### src/rtl/nrzi_pkg.sv
`default_nettype none
// ============================================================================
// Module   : nrzi_pkg
// Brief    : Shared constants for the NRZI serial link (receiver and transmitter)
// Revision : 1.0  initial release
// ============================================================================
package nrzi_pkg;

  typedef logic [1:0] state_t;

  localparam state_t IDLE = 2'd0;
  localparam state_t HUNT = 2'd1;
  localparam state_t DATA = 2'd2;

  localparam logic [7:0] SYNC_DEFAULT      = 8'hA5;
  localparam int         STUFF_RUN_DEFAULT = 6;

endpackage
`default_nettype wire

### src/rtl/nrzi_bit_decoder.sv
`default_nettype none
// ============================================================================
// Module   : nrzi_bit_decoder
// Brief    : NRZI decode (toggle = 1) plus run-of-ones tracking for destuffing
// Revision : 1.0  initial release
// ============================================================================
module nrzi_bit_decoder
  import nrzi_pkg::*;
#(
  parameter int STUFF_RUN = STUFF_RUN_DEFAULT
) (
  input  logic clk,
  input  logic rst,
  input  logic line_in,
  input  logic bit_en,
  input  logic in_data,
  input  logic ones_clr,
  output logic dec_bit,
  output logic dec_strobe,
  output logic stuff_drop,
  output logic stuff_err
);

  logic       r_prev_line;
  logic [2:0] r_ones;
  logic       w_at_run;

  assign dec_bit    = line_in ^ r_prev_line;
  assign dec_strobe = bit_en;
  assign w_at_run   = (r_ones == 3'(STUFF_RUN));
  // Once the run limit is reached the next bit must be the stuffed 0.
  assign stuff_drop = bit_en & in_data & w_at_run & ~dec_bit;
  assign stuff_err  = bit_en & in_data & w_at_run &  dec_bit;

  always_ff @(posedge clk or negedge rst) begin
    if (!rst) begin
      r_prev_line <= 1'b0;
      r_ones      <= 3'd0;
    end else begin
      if (bit_en) begin
        r_prev_line <= line_in;
      end
      if (ones_clr) begin
        r_ones <= 3'd0;
      end else if (bit_en && in_data) begin
        if (w_at_run || !dec_bit) begin
          r_ones <= 3'd0;
        end else begin
          r_ones <= r_ones + 3'd1;
        end
      end
    end
  end

endmodule
`default_nettype wire

### src/rtl/nrzi_frame_rx.sv
`default_nettype none
// ============================================================================
// Module   : nrzi_frame_rx
// Brief    : NRZI frame receiver: sync hunt, destuffing, byte assembly, 1-entry slot
// Revision : 1.0  initial release
// ============================================================================
module nrzi_frame_rx
  import nrzi_pkg::*;
#(
  parameter logic [7:0] SYNC        = SYNC_DEFAULT,
  parameter int         FRAME_BYTES = 4,
  parameter int         STUFF_RUN   = STUFF_RUN_DEFAULT
) (
  input  logic       clk,
  input  logic       rst,
  input  logic       line_in,
  input  logic       bit_en,
  output logic [7:0] data_out,
  output logic       data_valid,
  input  logic       data_ready,
  output logic       data_last,
  output logic       frame_err,
  output logic       overflow
);

  state_t     r_state;
  state_t     w_next_state;
  logic [7:0] r_shreg;
  logic [2:0] r_bitcnt;
  logic [7:0] r_bytecnt;

  logic       w_dec_bit;
  logic       w_dec_strobe;
  logic       w_stuff_drop;
  logic       w_stuff_err;
  logic [7:0] w_new_shreg;
  logic       w_sync_hit;
  logic       w_shift;
  logic       w_byte_done;
  logic       w_last;
  logic       w_load;

  nrzi_bit_decoder #(
    .STUFF_RUN (STUFF_RUN)
  ) u_dec (
    .clk        (clk),
    .rst        (rst),
    .line_in    (line_in),
    .bit_en     (bit_en),
    .in_data    (r_state == DATA),
    .ones_clr   (w_sync_hit),
    .dec_bit    (w_dec_bit),
    .dec_strobe (w_dec_strobe),
    .stuff_drop (w_stuff_drop),
    .stuff_err  (w_stuff_err)
  );

  always_ff @(posedge clk or negedge rst) begin
    if (!rst) begin
      r_state <= IDLE;
    end else begin
      r_state <= w_next_state;
    end
  end

  always_comb begin
    w_next_state = r_state;
    case (r_state)
      IDLE:    if (w_dec_strobe) w_next_state = HUNT;
      HUNT:    if (w_sync_hit) w_next_state = DATA;
      DATA:    if (w_stuff_err || w_last) w_next_state = HUNT;
      default: w_next_state = IDLE;
    endcase
  end

  always_comb begin
    w_new_shreg = {w_dec_bit, r_shreg[7:1]};
    w_sync_hit  = 1'b0;
    w_shift     = 1'b0;
    case (r_state)
      HUNT:    w_sync_hit = w_dec_strobe && (w_new_shreg == SYNC);
      DATA:    w_shift    = w_dec_strobe && !w_stuff_drop && !w_stuff_err;
      default: ;
    endcase
    w_byte_done = w_shift && (r_bitcnt == 3'd7);
    w_last      = w_byte_done && (r_bytecnt == 8'(FRAME_BYTES - 1));
    // Same-cycle accept frees the slot for the completing byte.
    w_load      = w_byte_done && (!data_valid || data_ready);
  end

  always_ff @(posedge clk or negedge rst) begin
    if (!rst) begin
      r_shreg    <= 8'd0;
      r_bitcnt   <= 3'd0;
      r_bytecnt  <= 8'd0;
      data_out   <= 8'd0;
      data_valid <= 1'b0;
      data_last  <= 1'b0;
      frame_err  <= 1'b0;
      overflow   <= 1'b0;
    end else begin
      if (r_state == HUNT && w_dec_strobe) begin
        r_shreg <= w_new_shreg;
      end else if (r_state == DATA) begin
        // Leaving DATA wipes the shifter so payload bits can't form a sync.
        if (w_stuff_err || w_last) begin
          r_shreg <= 8'd0;
        end else if (w_shift) begin
          r_shreg <= w_new_shreg;
        end
      end

      if (w_sync_hit) begin
        r_bitcnt  <= 3'd0;
        r_bytecnt <= 8'd0;
      end else begin
        if (w_shift) r_bitcnt <= r_bitcnt + 3'd1;
        if (w_byte_done) r_bytecnt <= r_bytecnt + 8'd1;
      end

      if (w_load) begin
        data_out   <= w_new_shreg;
        data_last  <= w_last;
        data_valid <= 1'b1;
      end else if (data_valid && data_ready) begin
        data_valid <= 1'b0;
      end

      frame_err <= w_stuff_err;
      overflow  <= w_byte_done && data_valid && !data_ready;
    end
  end

endmodule
`default_nettype wire

### config.mk
export PLATFORM = ihp-sg13g2
export DESIGN_NAME = nrzi_frame_rx
export DESIGN_NICKNAME = d
export VERILOG_FILES = /design/src/rtl/nrzi_pkg.sv /design/src/rtl/nrzi_bit_decoder.sv /design/src/rtl/nrzi_frame_rx.sv
export SDC_FILE = /design/constraint.sdc
export NUM_CORES = 1
export LEC_CHECK = 0
export BUFFER_PORTS_ARGS = -buffer_cell sg13g2_buf_2
export CORE_UTILIZATION = 30
export CTS_BUF_LIST = sg13g2_buf_16
export CTS_CLUSTER_SIZE = 6
export DETAILED_ROUTE_END_ITERATION = 12
export GPL_TIMING_DRIVEN = 0
export PLACE_DENSITY_LB_ADDON = 0.25
export SLEW_MARGIN = 15
export SYNTH_ARGS = -nofsm -noshare
export SYNTH_HDL_FRONTEND = slang
export SYNTH_HIERARCHICAL = 1
export SYNTH_SLANG_ARGS = --single-unit
### constraint.sdc
create_clock -name clk -period 4.9 [get_ports clk]
set_input_delay 0.49 -clock clk [delete_from_list [all_inputs] [get_ports clk]]
set_output_delay 0.49 -clock clk [all_outputs]
set_load 0.05 [all_outputs]
* Yosys cells after proc, flatten, opt, wreduce, memory -nomap -nowiden *
Cells that the tools add are included.

word-level totals
  output and inout port bits = 12
  flip-flop bits (word level) = 37

operators by class
  reductions and logical operators = 28
  muxes and demuxes = 19
  bitwise logic cells = 6
  $add $sub $neg = 3
  equal/unequal tests = 9

operator list
  operator                                        number
  two-way mux 8 bit                               6
  two-way mux 3 bit                               5
  logical AND 1 bit                               11
  nonzero test 2 bit                              5
  adder 8 x 1 -> 8 bit (second input constant)    1
  == test 8 x 2 -> 1 bit (second input constant)  1
  == test 8 bit (second input constant)           1
  adder 3 x 1 -> 3 bit (second input constant)    2
  == test 3 bit (second input constant)           2
  two-way mux 2 bit                               3
  case mux 2 bit (3 select lines)                 1
  logical NOT 1 bit                               5
  bitwise AND 1 bit                               4
  two-way mux 1 bit                               4
  != test 2 bit (second input constant)           2
  logical OR 1 bit                                3
  AND reduction 3 bit                             1
  nonzero test 3 bit                              1
  == test 2 x 1 -> 1 bit (second input constant)  1
  == test 2 bit (second input constant)           1
  logical NOT 2 bit                               1
  != test 2 x 1 -> 1 bit (second input constant)  1
  AND reduction 2 bit                             1
  inverter 1 bit                                  1
  XOR 1 bit                                       1

* Longest topological paths before layout *
Gate-level depths: netlist of the first run.

  word-level depth = 14
  depth in mapped cells = 9
  mapped depth without buffers = 8

* By module *
The synthesis of the first run kept the hierarchy.

modules (own cells, without submodules)
  module            instances  seq. area each (um^2)  cells each  area each (um^2)
  nrzi_frame_rx     1          1567.6                 144         2776.0
  nrzi_bit_decoder  1          196.0                  29          450.0

* Least setup slack after synthesis of the first run *
Ideal clock, no wire load.

  path kind = in2reg
  start point = in line_in
  end point = reg data_last
  setup time = 0.123 ns
  stages on the path = 7
  required time = 4.777 ns
  setup slack = 3.175 ns
  data arrival time = 1.601 ns
  cell sequence = xnor2_1 > nor4_1 > nand2b_1 > nor4_2 > nand2_1 > buf_4 > mux2_1

on the way
  elaborated cells between the ends (all ways) = 12

RTL lines
  what                                  RTL line                                  source
  start, declared                       nrzi_frame_rx.sv:16                       input logic line_in,
  XOR 1 bit (*)                         nrzi_bit_decoder.sv:28                    assign dec_bit = line_in ^ r_prev_line;
  bitwise AND 1 bit (*)                 nrzi_bit_decoder.sv:33                    assign stuff_err = bit_en & in_data & w_at_run & dec_bit;
  named net w_stuff_err                 nrzi_frame_rx.sv:35                       logic w_stuff_err;
  logical NOT 1 bit (*)                 nrzi_frame_rx.sv:82                       DATA: w_shift = w_dec_strobe && !w_stuff_drop && !w_stuff_err;
  logical AND 1 bit (*)                 nrzi_frame_rx.sv:82
  two-way mux 1 bit (*)                 nrzi_frame_rx.sv:80                       case (r_state)
  logical AND 1 bit (*)                 nrzi_frame_rx.sv:85                       w_byte_done = w_shift && (r_bitcnt == 3'd7);
  logical AND 1 bit (on tied branches)  nrzi_frame_rx.sv:86, nrzi_frame_rx.sv:88
  end signal, assigned                  nrzi_frame_rx.sv:123                      data_last <= w_last;
  end, declared                         nrzi_frame_rx.sv:21                       output logic data_last,

Mark *: on every way through the listed nets, which the timed path passes. The rest lies on a longest branch.
A chain may end at the register's enable or synchronous reset.

* Worst setup path after layout of the first run *
  start point = reg r_state[0]
  end point = reg data_out[6]

on the way
  elaborated cells between the ends (all ways) = 12

RTL lines
  what                             RTL line                source
  start, declared                  nrzi_frame_rx.sv:26     state_t r_state;
  start signal, assigned           nrzi_frame_rx.sv:62     r_state <= w_next_state;
  == test 2 bit                    nrzi_frame_rx.sv:50     .in_data (r_state == DATA),
  bitwise AND 1 bit (3 in series)  nrzi_bit_decoder.sv:33
  named net w_stuff_err            nrzi_frame_rx.sv:35
  logical NOT 1 bit                nrzi_frame_rx.sv:82
  logical AND 1 bit                nrzi_frame_rx.sv:82
  two-way mux 1 bit                nrzi_frame_rx.sv:80
  logical AND 1 bit                nrzi_frame_rx.sv:85
  logical AND 1 bit                nrzi_frame_rx.sv:88     w_load = w_byte_done && (!data_valid || data_ready);
  end signal, assigned             nrzi_frame_rx.sv:122    data_out <= w_new_shreg;
  end, declared                    nrzi_frame_rx.sv:18     output logic [7:0] data_out,

The timed path passes the listed nets, and every way through them passes these cells.

==> results of run 1 <==
-- worst min path at each step --
| stage | endpoint | slack (ns) | start |
|---|---|---|---|
| final | overflow$_DFF_PN0_ | 0.31 | data_valid$_DFFE_PN0P_ |
| after global routing | data_last$_DFFE_PN0P_ | 0.33 | data_last$_DFFE_PN0P_ |
| after CTS | overflow$_DFF_PN0_ | 0.31 | data_valid$_DFFE_PN0P_ |
| after detailed placement | overflow$_DFF_PN0_ | 0.30 | data_valid$_DFFE_PN0P_ |
| after global placement | r_bytecnt[7]$_DFFE_PN0P_ | 0.30 | r_bytecnt[7]$_DFFE_PN0P_ |
| after floorplan | r_state[0]$_DFFE_PN0P_ | 0.29 | r_state[0]$_DFFE_PN0P_ |
-- per-layer routing --
layer / wire length, um / share of wire (%) / global-route usage [%]
Metal2: 2820 / 54 / 10.1
Metal3: 2310 / 45 / 6.33
Metal4: 40 / 0.77 / 0
Metal5: 0 / 0 / 0
-- power by group --
| part | internal, mW | switching, mW | total (mW) |
|---|---|---|---|
| combinational | 0.0121 | 0.0139 | 0.0261 |
| sequential | 0.410 | 0.00792 | 0.418 |
| clock | 0.269 | 0.102 | 0.371 |
-- layout make-up --
class,count,area [sq um],area share (%)
clock inverter,4,21.8,0.561
multi-input combinational,124,1360,35.1
buffer,6,59.9,1.54
clock buffer,9,408,10.5
timing repair buffer,27,225,5.80
inverter,7,41.7,1.08
sequential,36,1760,45.4
-- logic make-up after synthesis --
family | Yosys count | synth area share [%]
DFF | 36 | 54.7
AOI/OAI and AO/OA | 29 | 9.34
xor gates and xnor gates | 5 | 2.25
muxes | 10 | 5.68
buffers and inverters | 13 | 3.15
and+or+nand+nor | 80 | 24.9
-- sequential cells by signal (all words and copies together), names as in the netlist --
signal             count
r_shreg                7
data_out               8
r_state                2
r_bytecnt              8
u_dec/r_prev_line      1
frame_err              1
r_bitcnt               3
overflow               1
data_valid             1
data_last              1
u_dec/r_ones           3
-- through the flow --
stage / power [mW] / std cells / util (%)
3_3_place_gp: 0.446 / 189 / 32.0
6_report: 0.815 / 213 / 36.8
5_1_grt: 0.840 / 213 / 36.8
4_1_cts: 0.821 / 213 / 36.8
2_1_floorplan: 0.436 / 173 / -
3_5_place_dp: 0.447 / 200 / 32.8
-- cell usage after synthesis --
library cell,n
nor2b_2,1
nor4_1,5
nand3b_1,7
mux2_2,1
and2_1,2
nand2_1,19
mux2_1,9
nor2b_1,1
nand4_1,2
a21o_1,9
or4_1,4
or3_1,3
o21ai_1,8
buf_2,1
nor4_2,3
dfrbpq_1,36
a221oi_1,1
nand2b_2,2
nand2b_1,5
xnor2_1,5
or4_2,1
nand3_1,6
nor3_1,3
or2_1,2
inv_1,5
buf_1,3
nor2_1,13
inv_2,2
buf_4,2
and4_1,1
a21oi_1,11
-- tightest hold or removal path: cells and delay by family (launching register included) --
family / cells / cell delay (ns)
flip-flops: 1 / 0.17
AND/OR/NAND/NOR: 2 / 0.11
==> summary.md, run 1 <==
| Metric | Value |
|---|---|
| Core ar. | 10500 sq um |
| Pwr Density | 210 nW/um^2 |
| Yosys warns | 4 |
| CTS tree | built |
| Fmax | 0.506 GHz |
| Setup_tns | 0 ns |
| Peak supply drop | 1020 uV |
| Post-DP HPWL | 3620 um |
| PortBufs | 16 |
| I/O pins | 17 |
| H-tree depth | 3 |
| Synth area leader | dfrbpq_1 |
| Total congestion overflow | 0 |
| Critical path's top delay family | simple AND/OR/NAND/NOR gates |
| Setup Viol. Count Final | 0 |
| Worst Setup Path Type | register to register |
| Post-Syn Instances | 173 |
| Syn_area_per_cell | 18.6 sq um |
| Worst-Skew Late Latency | 0.16 ns |
| Max-cap violation count | 0 |
| Crit path DAT | 2.02 ns |
| CP max FO | 8 |
| Cell Chain, Critical Path | nand2b_2 -> inv_2 -> nand2_1 -> nor4_1 -> buf_1 -> nand2b_1 -> nor4_2 -> nand2_1 -> buf_4 -> buf_1 -> mux2_1 |
| Inserted Clock Buffers | 9 |
| Synth-to-layout area growth | 20.3% |
| Startpoint Class | register |
| Worst r2r src | r_state[0]$_DFFE_PN0P_ |
| Gates resized, CTS repair | 0 |
| Max stage delay on crit path | 0.27 ns |
| Vias in the first global route | 1420 |
| ANT nets after route | 0 |
| Final wirelength | 5170 um |
| Largest net degree at the start of global routing | 9 |
| First-pass GRT wire length | 8480 um |
| Commonest non-fill, non-tap cell in the layout | dfrbpq_1 |
| Rel. slew slack | 85.3% |
| Post-synthesis sequential area ratio | 54.7% |
| Final hold slack | 0.305 ns |
| Width of the die | 139 um |
| Seq cells post-synth | 36 |
| Post-CTS setup buffers | 0 |
| Clock Skew | 0.00137 ns |
| RD Place Congestion | 0.465 |
| Hold Path Class | register to register |
| RSZ-0062 raised after global routing | false |
| Area of all placed cells without fillers | 3880 sq um |
| Final WS setup | 2.92 ns |
| Total track usage | 4.00% |
| Detailed-route DRC error count | 0 |
| TritonCTS Sinks | 36 |
| R2R setup slack | 2.92 ns |
| Critical Path Start | r_state[0]$_DFFE_PN0P_ |
| R2r worst-path depth | 11 |
| Slew Limit Fails | 0 |
| Starting density of the core | 30.6% |
| NumNets Final | 216 |
| Die H | 139 um |
| Hold_buf cts | 0 |
| Critical path's slowest cell | nor4_1 |
| Pre-Repair DR Iteration Count | 4 |
| CTS clk-pin slew, worst paths | 0.02 ns |
| Synthesized area | 3230 sq um |
| Unique cell type count in the Yosys netlist | 31 |
| Critical Path End | data_out[6]$_DFFE_PN0P_ |
| LEAKAGE | 440 nW |
| Max-fanout violation count | 0 |
| Yosys top cell area share | 54.7% |
| WP depth | 11 |
| Die ar. | 19200 sq um |
| Filler cells | 658 |
| Syn_nets | 178 |
| Drt first-iter violations | 38 |
| Share of post-route cells with drive strength above 1 | 17.8% |
| Routed WL per cell | 24.3 um |
| Hold violation total from the final report | 0 |
| Row count | 27 |
| Vias | 1294 |
| Initial antenna violation count | 0 |
| Most frequent cells in the layout | dfrbpq_1, nand2_1, buf_2, buf_1, nor2_1 |
| Final period util | 40.4% |
| Actual slew at the worst max-slew pin | 0.368 ns |
| Diode count | 0 |
| Vias per inst | 6.08 |
| Status | finished clean |
| Post-DP Area | 3450 sq um |
| TAP cells | 0 |
| Worst hold stages | 2 |
| WP buf/inv | 4 |
| CTS root buf | buf_16 |
| Dpl ws | 2.78 ns |
| Reg-to-Reg End | data_out[6]$_DFFE_PN0P_ |
| Crit path capture type | register |
| Final min period | 1.98 ns |
| Clock tree buffer depth | 2 |
| WP data required | 4.94 ns |
| Largest cells by area after synthesis | dfrbpq_1, mux2_1, nand2_1, a21o_1, a21oi_1 |
(Power assumes the default switching activity.)
==> inputs of run 2 (changes only) <==
Clock period 4.9 ns to 1.7 ns, I/O delays scaled along.
==> run 2 against run 1 <==
  * Via count grew 3.2%
  * Maximum frequency grew 26%
  * Core utilization is 0.57 points higher
  * Total power increased to 2.9 times the previous value
  * Clock power increased to 2.9 times the previous value
  * Sequential cell count is the same
  * Critical path depth down 1
  * Register-to-register slack worse by 2.8 ns
  * Non-clock buffer count grew 6
  * Critical path type unchanged
  * Largest cell class unchanged
==> summary.md, run 2 (synthesis results as in run 1) <==
| Metric | Value |
|---|---|
| CTS clk-pin slew, worst paths | 0.02 ns (about the same) |
| Final min period | 1.57 ns (-0.410 ns) |
| Diode count | 0 (unchanged) |
| Worst-Skew Late Latency | 0.16 ns (about the same) |
| Commonest non-fill, non-tap cell in the layout | dfrbpq_1 |
| Int Pwr | 1.99 mW (+190%) |
| Vias per inst | 6.10 (+0.42%) |
| First-pass GRT wire length | 8560 um (+0.93%) |
| Fmax | 0.638 GHz (+26%) |
| Row count | 27 (unchanged) |
| CTS tree | built |
| NumNets Final | 222 (+2.8%) |
| LEAKAGE | 438 nW (-0.50%) |
| Setup_tns | 0 ns (unchanged) |
| Synth-to-layout area growth | 22.2% |
| Width of the die | 139 um (unchanged) |
| Slew Limit Fails | 0 (unchanged) |
| Hold Path Class | input port to register |
| Detailed-route DRC error count | 0 (unchanged) |
| Crit path DAT | 1.61 ns (-0.41 ns) |
| CP max FO | 8 (unchanged) |
| Clock Power Share | 45.5% (about the same) |
| Top flop regs | data_out: 8 flops, r_bytecnt: 8 flops, r_shreg: 7 flops |
| Peak supply drop | 3630 uV (+250%) |
| Setup Viol. Count Final | 0 (unchanged) |
| Clock tree buffer depth | 2 (unchanged) |
| Hold_buf cts | 0 (unchanged) |
| Sequential Area | 1760 sq um (unchanged) |
| Final core occ | 37.4% (+0.57 points) |
| Crit path capture type | register |
| Worst Setup Path Type | register to register |
| Post-DP Area | 3450 sq um (unchanged) |
| I/O pins | 17 (unchanged) |
| Actual slew at the worst max-slew pin | 0.364 ns (-0.00436 ns) |
| R2R setup slack | 0.13 ns (-2.79 ns) |
| Drt first-iter violations | 51 (+34%) |
| Vias | 1336 (+3.2%) |
| Max-fanout violation count | 0 (unchanged) |
| Rel. slew slack | 85.5% (+0.17 points) |
| Final wirelength | 5250 um (+1.4%) |
| Starting density of the core | 30.6% (unchanged) |
| ANT nets after route | 0 (unchanged) |
| Post-DP HPWL | 3620 um (unchanged) |
| Total congestion overflow | 0 (unchanged) |
| Hold violation total from the final report | 0 (unchanged) |
| Pre-Repair DR Iteration Count | 4 (unchanged) |
| RSZ-0062 raised after global routing | false |
| Total track usage | 4.04% (+0.037 points) |
| Most frequent cells in the layout | dfrbpq_1, buf_2, nand2_1, buf_1, nor2_1 |
| TritonCTS Sinks | 36 (unchanged) |
| H-tree depth | 3 (unchanged) |
| Dpl ws | -0.288 ns (-3.06 ns) |
| Largest net degree at the start of global routing | 9 (unchanged) |
| Filler cells | 649 (-1.4%) |
| CTS root buf | buf_16 |
| Status | finished clean |
| RD Place Congestion | 0.465 (unchanged) |
| Die ar. | 19200 sq um (unchanged) |
| Psw | 359 uW (+190%) |
| Inst Count DP | 200 (unchanged) |
| Footprint of the multi-input gates | 1370 sq um (+0.80%) |
| Core ar. | 10500 sq um (unchanged) |
| Clock Skew | 0.00153 ns (+0.000166 ns) |
| Area of all placed cells without fillers | 3940 sq um (+1.5%) |
| PortBufs | 16 (unchanged) |
| Max-cap violation count | 0 (unchanged) |
| Comb pwr share | 3.2% (about the same) |
| Flop pwr share | 51.2% (about the same) |
| Inserted Clock Buffers | 9 (unchanged) |
| Final period util | 92.2% (+52 points) |
| Non-Filler Instances | 219 (+2.8%) |
| Initial antenna violation count | 0 (unchanged) |
| TAP cells | 0 (unchanged) |
| Startpoint Class | register |
| Vias in the first global route | 1431 (+0.77%) |
| WP data required | 1.74 ns (-3.20 ns) |
| Share of post-route cells with drive strength above 1 | 19.2% (+1.3 points) |
| Switch share | 15.3% (+0.11 points) |
| Die H | 139 um (unchanged) |
| Pwr Density | 597 nW/um^2 (+180%) |
| Final WS setup | 0.132 ns (-2.79 ns) |
| Routed WL per cell | 23.9 um (-1.4%) |
run 2: metrics by stage:
step                hold slack, ns  power [mW]
floorplan                    0.267        1.26
global placement             0.300        1.29
finish                       0.223        2.35
CTS                          0.217        2.37
detailed placement           0.303        1.29
global route                 0.223        2.42
run 2: power by group through the flow:
stage	logic, mW	clock network [mW]	registers (mW)
3_3_place_gp	0.0724	0	1.21
3_5_place_dp	0.0756	0	1.21
4_1_cts	0.0769	1.08	1.21
5_1_grt	0.0857	1.13	1.21
6_report	0.0761	1.07	1.20
2_1_floorplan	0.0495	0	1.21
run 2: per-layer routing:
layer	wire, um	global-route usage (%)	vias to the layer above	share of wire (%)
Metal4	13	0	2	0.25
Metal2	2870	10.2	593	55
Metal1	-	-	732	-
Metal5	12	0	-	0.23
Metal3	2350	6.40	9	45
run 2: final cells by class:
class	instances	area share (%)
sequential	36	44.8
multi-input combinational	124	34.8
clock buffer	9	10.4
timing repair buffer	33	6.95
buffer	6	1.52
inverter	7	1.06
clock inverter	4	0.552
run 2: worst max-delay path, cell delays in order, from the launching register on:
cell      delay, ns
dfrbpq_1       0.20
nand2b_2       0.13
inv_2          0.07
nand2_1        0.14
nor4_1         0.17
nand2b_2       0.18
nor4_2         0.08
nand2_1        0.06
buf_4          0.09
buf_2          0.15
mux2_1         0.19
run 2: timing repair:
action / CTS / global route
setup buffers: 4 / 2
pin swaps: 0 / 1
setup endpoints to repair: 23 / 9
resized for setup: 4 / 0
run 2: worst paths after layout:
path,startpoint,to,cells after the start
worst max-delay path,r_state[0]$_DFFE_PN0P_,data_out[6]$_DFFE_PN0P_,10
worst min-delay path,data_ready,overflow$_DFF_PN0_,3
worst max register to register,r_state[0]$_DFFE_PN0P_,data_out[6]$_DFFE_PN0P_,10
worst min register to register,data_valid$_DFFE_PN0P_,overflow$_DFF_PN0_,2
max in group asynchronous,rst,data_out[2]$_DFFE_PN0P_,4
min in group asynchronous,rst,r_bytecnt[2]$_DFFE_PN0P_,2
==> inputs of run 3 (changes only) <==
Settings changed: ABC_AREA from default to 1.
==> run 3 against run 2 <==
  * Global-route usage rose by 0.13 points
  * Routed wire length shrank 3.5%
  * Highest routed layer is now Metal4
  * Clock power barely moved
  * Maximum frequency grew 2.4%
  * Core utilization up 1.3 points
  * Sequential share of layout area increased by 1.0 points
  * Critical endpoint is now data_out[3]$_DFFE_PN0P_
==> summary.md, run 3 <==
| Metric | Value |
|---|---|
| Status | finished clean |
| Synth area leader | dfrbpq_1 |
| Max-fanout violation count | 0 (unchanged) |
| Top_reg_cell synth | dfrbpq_1 |
| CTS tree | built |
| Inst Count DP | 227 (+14%) |
| Fmax | 0.653 GHz (+2.4%) |
| Final hold slack | 0.228 ns (+0.00469 ns) |
| Hold violation total from the final report | 0 (unchanged) |
| Crit path capture type | register |
| CP max FO | 8 (unchanged) |
| Max-cap violation count | 0 (unchanged) |
| Yosys top cell area share | 56.7% (+2.1 points) |
| Clock Skew | 0.00152 ns (-0.0000119 ns) |
| Top flop regs | data_out: 8 flops, r_bytecnt: 8 flops, r_shreg: 7 flops |
| Diode count | 0 (unchanged) |
| I/O pins | 17 (unchanged) |
| CP dominant cell by count | buf_2 |
| Vias | 1359 (+1.7%) |
| Final period util | 90.0% (-2.2 points) |
| Critical Path End | data_out[3]$_DFFE_PN0P_ |
| Clock tree buffer depth | 2 (unchanged) |
| Pre-Repair DR Iteration Count | 4 (unchanged) |
| Syn_nets | 206 (+16%) |
| Initial antenna violation count | 0 (unchanged) |
| Drt first-iter violations | 67 (+31%) |
| Actual slew at the worst max-slew pin | 0.255 ns (-0.108 ns) |
| Post-Syn Instances | 201 (+16%) |
| Pwr Density | 628 nW/um^2 (+5.3%) |
| Width of the die | 137 um (-1.4%) |
| Reg-to-Reg End | data_out[3]$_DFFE_PN0P_ |
| CTS root buf | buf_16 |
| Hold_buf cts | 0 (unchanged) |
| Metal4 routed wirelength | 8 um (-38%) |
| Hold Path Class | input port to register |
| Final core occ | 38.7% (+1.3 points) |
| H-tree depth | 3 (unchanged) |
| Worst hold start | line_in |
| Die ar. | 18700 sq um (-2.7%) |
| Seq cells post-synth | 36 (unchanged) |
| Vias in the first global route | 1498 (+4.7%) |
| Non-Filler Instances | 248 (+13%) |
| WP data required | 1.73 ns (about the same) |
| Final wirelength | 5060 um (-3.5%) |
| Power Total | 2.42 mW (+2.9%) |
| Row count | 26 (-3.7%) |
| Worst-Skew Late Latency | 0.16 ns (about the same) |
| CTS clk-pin slew, worst paths | 0.02 ns (about the same) |
| R2r worst-path depth | 14 (+4) |
| Max stage delay on crit path | 0.21 ns (about the same) |
| Metal3 WL post-DR | 2410 um (+2.3%) |
| TritonCTS Sinks | 36 (unchanged) |
| Post-synth top cells | dfrbpq_1, nand2_1, inv_1 |
| PortBufs | 16 (unchanged) |
| Die H | 137 um (-1.4%) |
| Largest net degree at the start of global routing | 9 (unchanged) |
| Post-DP HPWL | 3700 um (+2.2%) |
| LEAKAGE | 400 nW (-8.6%) |
| Detailed-route DRC error count | 0 (unchanged) |
| Routed WL per cell | 20.4 um (-15%) |
| Syn_area_per_cell | 15.5 sq um (-17%) |
| Critical Path Start | r_state[1]$_DFFE_PN0P_ |
| Rel. slew slack | 89.8% (+4.3 points) |
| Metal2 WL | 2650 um (-7.6%) |
| Largest cells by area after synthesis | dfrbpq_1, nand2_1, inv_1, nor2_1, nand3_1 |
| Starting density of the core | 31.2% (+0.60 points) |
| Worst r2r src | r_state[1]$_DFFE_PN0P_ |
| Share of post-route cells with drive strength above 1 | 19.4% (+0.18 points) |
| Critical path's slowest cell | dfrbpq_1 |
| Setup Viol. Count Final | 0 (unchanged) |
| Worst Setup Path Type | register to register |
| First-pass GRT wire length | 8420 um (-1.6%) |
| Total congestion overflow | 0 (unchanged) |
| Most frequent cells in the layout | nand2_1, dfrbpq_1, inv_1, buf_2, nor2_1 |
| Slew Limit Fails | 0 (unchanged) |
| Peak supply drop | 3780 uV (+4.2%) |
| Core ar. | 9950 sq um (-5.5%) |
| Cell Chain, Critical Path | inv_4 -> nor2_2 -> nand2_1 -> nand2b_2 -> nor2_1 -> nor2_2 -> nand3_1 -> nor2b_2 -> nand2_2 -> buf_2 -> buf_2 -> buf_2 -> nand2_1 -> o21ai_1 |
| Setup_tns | 0 ns (unchanged) |
| Filler cells | 645 (-0.62%) |
| Synthesized area | 3110 sq um (-3.7%) |
| Synth-to-layout area growth | 23.9% |
| NumNets Final | 251 (+13%) |
| RD Place Congestion | 0.461 (-1.0%) |
| R2R setup slack | 0.17 ns (+0.04 ns) |
| Inserted Clock Buffers | 9 (unchanged) |
| ANT nets after route | 0 (unchanged) |
| Vias per inst | 5.48 (-10%) |
| TAP cells | 0 (unchanged) |
| Yosys warns | 4 (unchanged) |
| Total track usage | 4.16% (+0.13 points) |
| Unique cell type count in the Yosys netlist | 22 (-29%) |
| Startpoint Class | register |
| Final min period | 1.53 ns (-0.0374 ns) |
| Crit path DAT | 1.56 ns (-0.05 ns) |
| RSZ-0062 raised after global routing | true |
| Post-synthesis sequential area ratio | 56.7% (+2.1 points) |
## run 3: cell count changes after synthesis, sizes merged, moves of 7 or more
cell and delta:
nor2 +9, nand2 +24, inv +24, mux2 -9, a21o -9, nand3 +9
nand3b -7, nor3 +7
## run 3: repair_timing
| action | in CTS | in global routing |
|---|---|---|
| pin swaps | 2 | 2 |
| setup buffers | 6 | 2 |
| gates resized for setup | 0 | 9 |
| setup endpoints to repair | 14 | 18 |
## run 3: layout make-up
cell class                      instances  area [sq um]  area share (%)
Clock inverter                          4          21.8           0.565
Buffer                                  2          16.3           0.424
Inverter                               31           174            4.52
Clock buffer                            9           408            10.6
Multi-Input combinational cell        132          1180            30.6
Sequential cell                        36          1760            45.8
Timing Repair Buffer                   34           290            7.54
## run 3: worst max-delay path: cells and delay by family, from the launching register on
family / cells / cell delay, ns
simple gates: 9 / 0.74
buf+inv: 4 / 0.39
flops: 1 / 0.21
compound gates: 1 / 0.04
## run 3: report_power, final
group,internal (mW),switching [mW]
clock,0.774,0.299
sequential,1.21,0.0214
combinational,0.0406,0.0764
total,2.02,0.397
## run 3: cells by family (layout without fill, tap and decap cells)
kind of cell           after synthesis  in the layout  synth area share (%)
AND/OR/NAND/NOR                    104            104                  27.9
multiplexers                         1              1                 0.642
buffers and inverters               33             80                  6.13
flip-flops                          36             36                  56.7
XOR/XNOR                             3              3                  1.40
AO/OA/AOI/OAI                       24             24                  7.18
## run 3: worst min-delay path by stage
stage,end,depth (start not counted)
after floorplan,data_last$_DFFE_PN0P_,0
after global placement,data_out[6]$_DFFE_PN0P_,2
after detailed placement,data_out[7]$_DFFE_PN0P_,2
after CTS,u_dec/r_prev_line$_DFFE_PN0P_,2
after global routing,u_dec/r_prev_line$_DFFE_PN0P_,2
final,u_dec/r_prev_line$_DFFE_PN0P_,2
## run 3: per-stage QoR
stage          worst slack [ns]  area, sq um
3_3_place_gp            -0.0969         3250
3_5_place_dp             -0.129         3330
5_1_grt                -0.00383         3850
6_report                  0.170         3850
4_1_cts                 0.00142         3800
2_1_floorplan             0.363         3110
## run 3: routing by layer
| layer | track usage [%] | up-vias | share of wire (%) |
|---|---|---|---|
| Metal5 | 0 | - | 0 |
| Metal2 | 9.73 | 597 | 52 |
| Metal3 | 7.19 | 2 | 48 |
| Metal1 | - | 760 | - |
| Metal4 | 0 | 0 | 0.16 |
